--- src/rtl/sar_search_ctrl.sv ---
// Successive-approximation search controller: drives trial values to an external
// comparator, resolves the target MSB first and reports result/hit/err with a done pulse.
module sar_search_ctrl #(
  parameter int WIDTH  = 8,
  parameter int SETTLE = 1
) (
  input  logic             clk,
  input  logic             rst_n,
  input  logic             start,
  output logic [WIDTH-1:0] trial,
  input  logic             tgt_gt_trial,
  input  logic             tgt_lt_trial,
  input  logic             tgt_eq_trial,
  output logic             busy,
  output logic             done,
  output logic [WIDTH-1:0] result,
  output logic             hit,
  output logic             err
);

  localparam int IW = (WIDTH > 1) ? $clog2(WIDTH) : 1;
  localparam int CW = (SETTLE > 1) ? $clog2(SETTLE) : 1;

  typedef enum logic [1:0] {
    ST_IDLE,
    ST_SETTLE,
    ST_DONE
  } state_t;

  state_t           state_q;
  logic [WIDTH-1:0] trial_q;
  logic [WIDTH-1:0] result_q;
  logic             busy_q;
  logic             done_q;
  logic             hit_q;
  logic             err_q;
  logic [IW-1:0]    bitIdx_q;
  logic [CW-1:0]    settleCnt_q;

  logic             sampleNow_d;
  logic             flagsOneHot_d;
  logic [WIDTH-1:0] decidedTrial_d;
  logic [WIDTH-1:0] nextTrial_d;

  // Decision on the current bit and the probe of the next bit are formed together,
  // so both land on the same sample edge.
  always_comb begin
    sampleNow_d    = (settleCnt_q == CW'(SETTLE - 1));
    flagsOneHot_d  = $onehot({tgt_gt_trial, tgt_lt_trial, tgt_eq_trial});
    decidedTrial_d = trial_q;
    if (tgt_lt_trial) begin
      decidedTrial_d[bitIdx_q] = 1'b0;
    end
    nextTrial_d = decidedTrial_d;
    if (bitIdx_q != '0) begin
      nextTrial_d[bitIdx_q - IW'(1)] = 1'b1;
    end
  end

  always_ff @(posedge clk or negedge rst_n) begin
    if (!rst_n) begin
      state_q     <= ST_IDLE;
      trial_q     <= '0;
      result_q    <= '0;
      busy_q      <= 1'b0;
      done_q      <= 1'b0;
      hit_q       <= 1'b0;
      err_q       <= 1'b0;
      bitIdx_q    <= '0;
      settleCnt_q <= '0;
    end else begin
      case (state_q)
        ST_IDLE: begin
          done_q <= 1'b0;
          if (start) begin
            trial_q     <= WIDTH'(1) << (WIDTH - 1);
            busy_q      <= 1'b1;
            bitIdx_q    <= IW'(WIDTH - 1);
            settleCnt_q <= '0;
            hit_q       <= 1'b0;
            err_q       <= 1'b0;
            state_q     <= ST_SETTLE;
          end
        end
        ST_SETTLE: begin
          if (!sampleNow_d) begin
            settleCnt_q <= settleCnt_q + CW'(1);
          end else if (!flagsOneHot_d) begin
            err_q    <= 1'b1;
            result_q <= '0;
            trial_q  <= '0;
            busy_q   <= 1'b0;
            done_q   <= 1'b1;
            state_q  <= ST_DONE;
          end else if (tgt_eq_trial) begin
            result_q <= trial_q;
            hit_q    <= 1'b1;
            busy_q   <= 1'b0;
            done_q   <= 1'b1;
            state_q  <= ST_DONE;
          end else if (bitIdx_q == '0) begin
            result_q <= decidedTrial_d;
            trial_q  <= decidedTrial_d;
            busy_q   <= 1'b0;
            done_q   <= 1'b1;
            state_q  <= ST_DONE;
          end else begin
            trial_q     <= nextTrial_d;
            bitIdx_q    <= bitIdx_q - IW'(1);
            settleCnt_q <= '0;
          end
        end
        ST_DONE: begin
          done_q  <= 1'b0;
          state_q <= ST_IDLE;
        end
        default: state_q <= ST_IDLE;
      endcase
    end
  end

  assign trial  = trial_q;
  assign result = result_q;
  assign busy   = busy_q;
  assign done   = done_q;
  assign hit    = hit_q;
  assign err    = err_q;

endmodule

--- config.mk ---
export PLATFORM = asap7
export DESIGN_NAME = sar_search_ctrl
export DESIGN_NICKNAME = d
export VERILOG_FILES = /design/src/rtl/sar_search_ctrl.sv
export SDC_FILE = /design/constraint.sdc
export NUM_CORES = 1
export LEC_CHECK = 0
export BUFFER_PORTS_ARGS = -buffer_cell BUFx2_ASAP7_75t_R
export CAP_MARGIN = 20
export CELL_PAD_IN_SITES_DETAIL_PLACEMENT = 0
export CELL_PAD_IN_SITES_GLOBAL_PLACEMENT = 1
export CORE_MARGIN = 1.2
export CORE_UTILIZATION = 49
export CORNER = TC
export DETAILED_ROUTE_END_ITERATION = 7
export HOLD_SLACK_MARGIN = 8.0
export PLACE_DENSITY = 0.94
export SLEW_MARGIN = 10
export SYNTH_ARGS = -nofsm -noshare
export SYNTH_HDL_FRONTEND = slang
export SYNTH_SLANG_ARGS = --single-unit
--- constraint.sdc ---
# times in ps, capacitances in fF
create_clock -name clk -period 500 [get_ports clk]
set_input_delay 25 -clock clk [delete_from_list [all_inputs] [get_ports clk]]
set_output_delay 25 -clock clk [all_outputs]
set_load 1 [all_outputs]
==> run_results.csv <==
group,metric,value,unit
run_status,status,"finished clean",
job,max_cap_viol_count,0,
critical_path,worstSetupPathType,"flop to flop",
critical_path,crit_start,"bitIdx_q[0]",
sta,relSlewSlack,0.5991,
sta,fin_crit_sh,0.5872,
grt,overflow,0,
placement,dp.final_hpwl,333.8,um
grt,grt_max_degree,26,
sta,worst_hold_slack,13.60,ps
final_layout,ff_latch_area,9.477,um2
yosys,synth-simple-area-share,0.2299,
grt,grt.busiest_layer,"M2",
critical_path,slowest_delay,118,ps
sta,rsz0062_at_grt,"false",
pwr,seq_power_share,0.421,
yosys,synthFlopType,"DFFASRHQNx1",
yosys,synth.most_common_cell,"INVx1",
critical_path,cpMaxStageDelayCell,"DFFASRHQNx1",
critical_path,worst-path-stages,4,
yosys,ys_ff_latch,25,
final_layout,multiInputGateArea,10.35,um2
pwr,cellLeakagePower,17.93,nW
critical_path,worstPathCellList,"AND3x1, OR3x2, NAND2x2, AND2x2",
floorplanning,initial_core_util,0.5131,
yosys,synth_comb_area_leader,"simple AND/OR/NAND/NOR gates",
sta,setup_tns,0,ps
critical_path,critical_path.startpoint_type,"flop",
sta,setup_viol,0,
floorplanning,core_area,43.39,um2
detailed_routing,avgViaCountPerCell,6.449,
final_layout,design_area,26.03,um2
final_layout,fin_nets,215,
final_layout,antennaDiodeCount,0,
cts,cts_sinks,25,
yosys,ys_seq_area_frac,0.4257,
sta,maxSlewViolCount,0,
floorplanning,rows,24,
yosys,synth_cell_types,30,
final_layout,syn_to_final_growth,16.89,%
yosys,postSynthCellCount,165,
yosys,synth_fa_ha_area_frac,0,
pwr,ir_drop,2.052,mV
placement,dpl.cell_count,249,
grt,grt_usage,0.06700,
detailed_routing,drt_iter0_drc,64,
yosys,yosysTopAreaCell,"DFFASRHQNx1",
detailed_routing,vias,1651,
pwr,total_power,0.1839,mW
critical_path,path_delay_family,"simple AND/OR/NAND/NOR gates",
final_layout,drive_gt1_frac,0.2740,
cts,cts_tree,"done",
sta,hold_violations,0,
pwr,power_density,7067,nW/um2
floorplanning,boundaryPins,26,
sta,tightest_slew,128.3,ps
detailed_routing,wire_per_inst,1.699,um
cts,clk_pin_slew,45,ps
yosys,synth-compound-area-share,0.2200,
detailed_routing,wirelength,435,um
cts,cts-buffers-inserted,3,
final_layout,fin_cells,256,
placement,placed_area,25.38,um2
yosys,yosysWarnings,1,
critical_path,timing.rr.start,"bitIdx_q[0]",
grt,use_m4,0.01665,
pwr,intPower,0.1074,mW
cts,clock_latency,51,ps
final_layout,utilization,0.5998,
floorplanning,die_h,9.140,um
detailed_routing,drc,0,
grt,use_m2,0.1496,
cts,h-tree-depth,1,
critical_path,crit_buf_inv,0,
pwr,p_switching,0.07653,mW
pwr,power_frac_comb,0.400,
yosys,synth_area,22.26,um2
placement,gp_congestion,0.4917,
yosys,synth_xor_area_frac,0.01506,
sta,min_period,293.6,ps
placement,dp_slack,212.1,ps
critical_path,r2r-end,"busy",
critical_path,endpoint,"busy",
grt,grt_use_m3,0.1389,
grt,grt_pass1_wl,761,um
yosys,avgSynthCellArea,0.1349,um2
final_layout,nFillCells,254,
sta,fmax,3406,MHz
critical_path,arrival,335,ps
detailed_routing,drt_pass1_iterations,3,
detailed_routing,ant_nets,0,
sta,fin_skew,5.952,ps
yosys,synth.top_cell.area_share,0.4257,
hold_path,hp-class,"input port to async pin",
yosys,synth_area_leaders,"DFFASRHQNx1, OAI21x1, INVx1, AO21x1, OR3x1",
floorplanning,chipWidth,9.140,um
yosys,async_flop_share,1.000,
yosys,ys_top_cells_by_count,"INVx1, DFFASRHQNx1, OAI21x1, AO21x1, OR3x1",
critical_path,reg2regPathDepth,4,
critical_path,cp_max_fo,17,
cts,cts_root_buffer,"BUFx2",
cts,cts_buffer_depth,2,
sta,worst_slack,206.4,ps
floorplanning,dieArea,83.54,um2
pwr,pwr-share-clk,0.179,
critical_path,regToRegSetupSlack,206,ps
placement,port_buffers,25,
critical_path,endpoint_kind,"flop",
grt,grt_pass1_vias,1613,
critical_path,critPathRequiredTime,542,ps
cts,cts_resized,0,
pwr,switching_share,0.4161,
routing by layer:
metal | routed length, um | up-vias
M4 | 37 | 20
M5 | 14 | 0
M1 | - | 639
M6 | 0 | 0
M2 | 152 | 881
M3 | 230 | 111
M7 | 0 | -
kinds of logic after synthesis:
logic type	count (synthesis)
other cells	1
buf+inv	41
compound gates	45
simple gates	51
xor+xnor	2
flops	25
state kept, by name (all words and copies together) (netlist names):
name / cells
result: 8
trial: 8
bitIdx_q: 3
state_q: 2
busy: 1
done: 1
err: 1
hit: 1
tightest hold or removal path, delay by kind of cell:
kind | cells | cell delay [ps]
buffers and inverters | 3 | 82
cell type report:
cell class              count  area share
clock buffers               4     0.01625
flip-flops and latches     25      0.3641
multi-input cells          98      0.3978
repair buffers             28     0.07843
inverters                  28     0.04762
well taps                  48     0.05378
tie cells                  25     0.04202
layout by cell type (no fill, tap or decap), drive strengths merged, types with 4 or more instances in the layout:
cell type  synthesis  layout
INV               28      28
OR4                8       8
OAI21             15      15
OR3               13      13
OA21               4       4
AND4               7       7
AO21              13      13
TIEHI              1      25
AND2               7       7
AND5               6       6
BUF               13      32
DFFASRHQN         25      25
OA211              7       7
what timing repair did:
item,4_1_cts,5_1_grt
hold buffers,3,0
setup buffers,0,0
endpoints found under the hold margin,27,0
how the worst min path moves through the flow:
stage | cells past startpoint | start | end
after detailed placement | 1 | rst_n | bitIdx_q[1]
after CTS | 3 | rst_n | trial[5]
after global placement | 1 | rst_n | bitIdx_q[2]
after global routing | 3 | rst_n | trial[5]
after floorplan | 0 | rst_n | bitIdx_q[0]
final | 3 | rst_n | bitIdx_q[1]
power by group through the flow:
stage / Clock [mW] / Combinational (mW) / Sequential, mW
after global placement: 0 / 0.0723 / 0.0784
after CTS: 0.0332 / 0.0739 / 0.0773
after detailed placement: 0 / 0.0734 / 0.0792
final: 0.0329 / 0.0735 / 0.0775
after global routing: 0.0350 / 0.0787 / 0.0790
after floorplan: 0 / 0.0724 / 0.0681
Note: power is estimated with default switching activity, not from simulation.
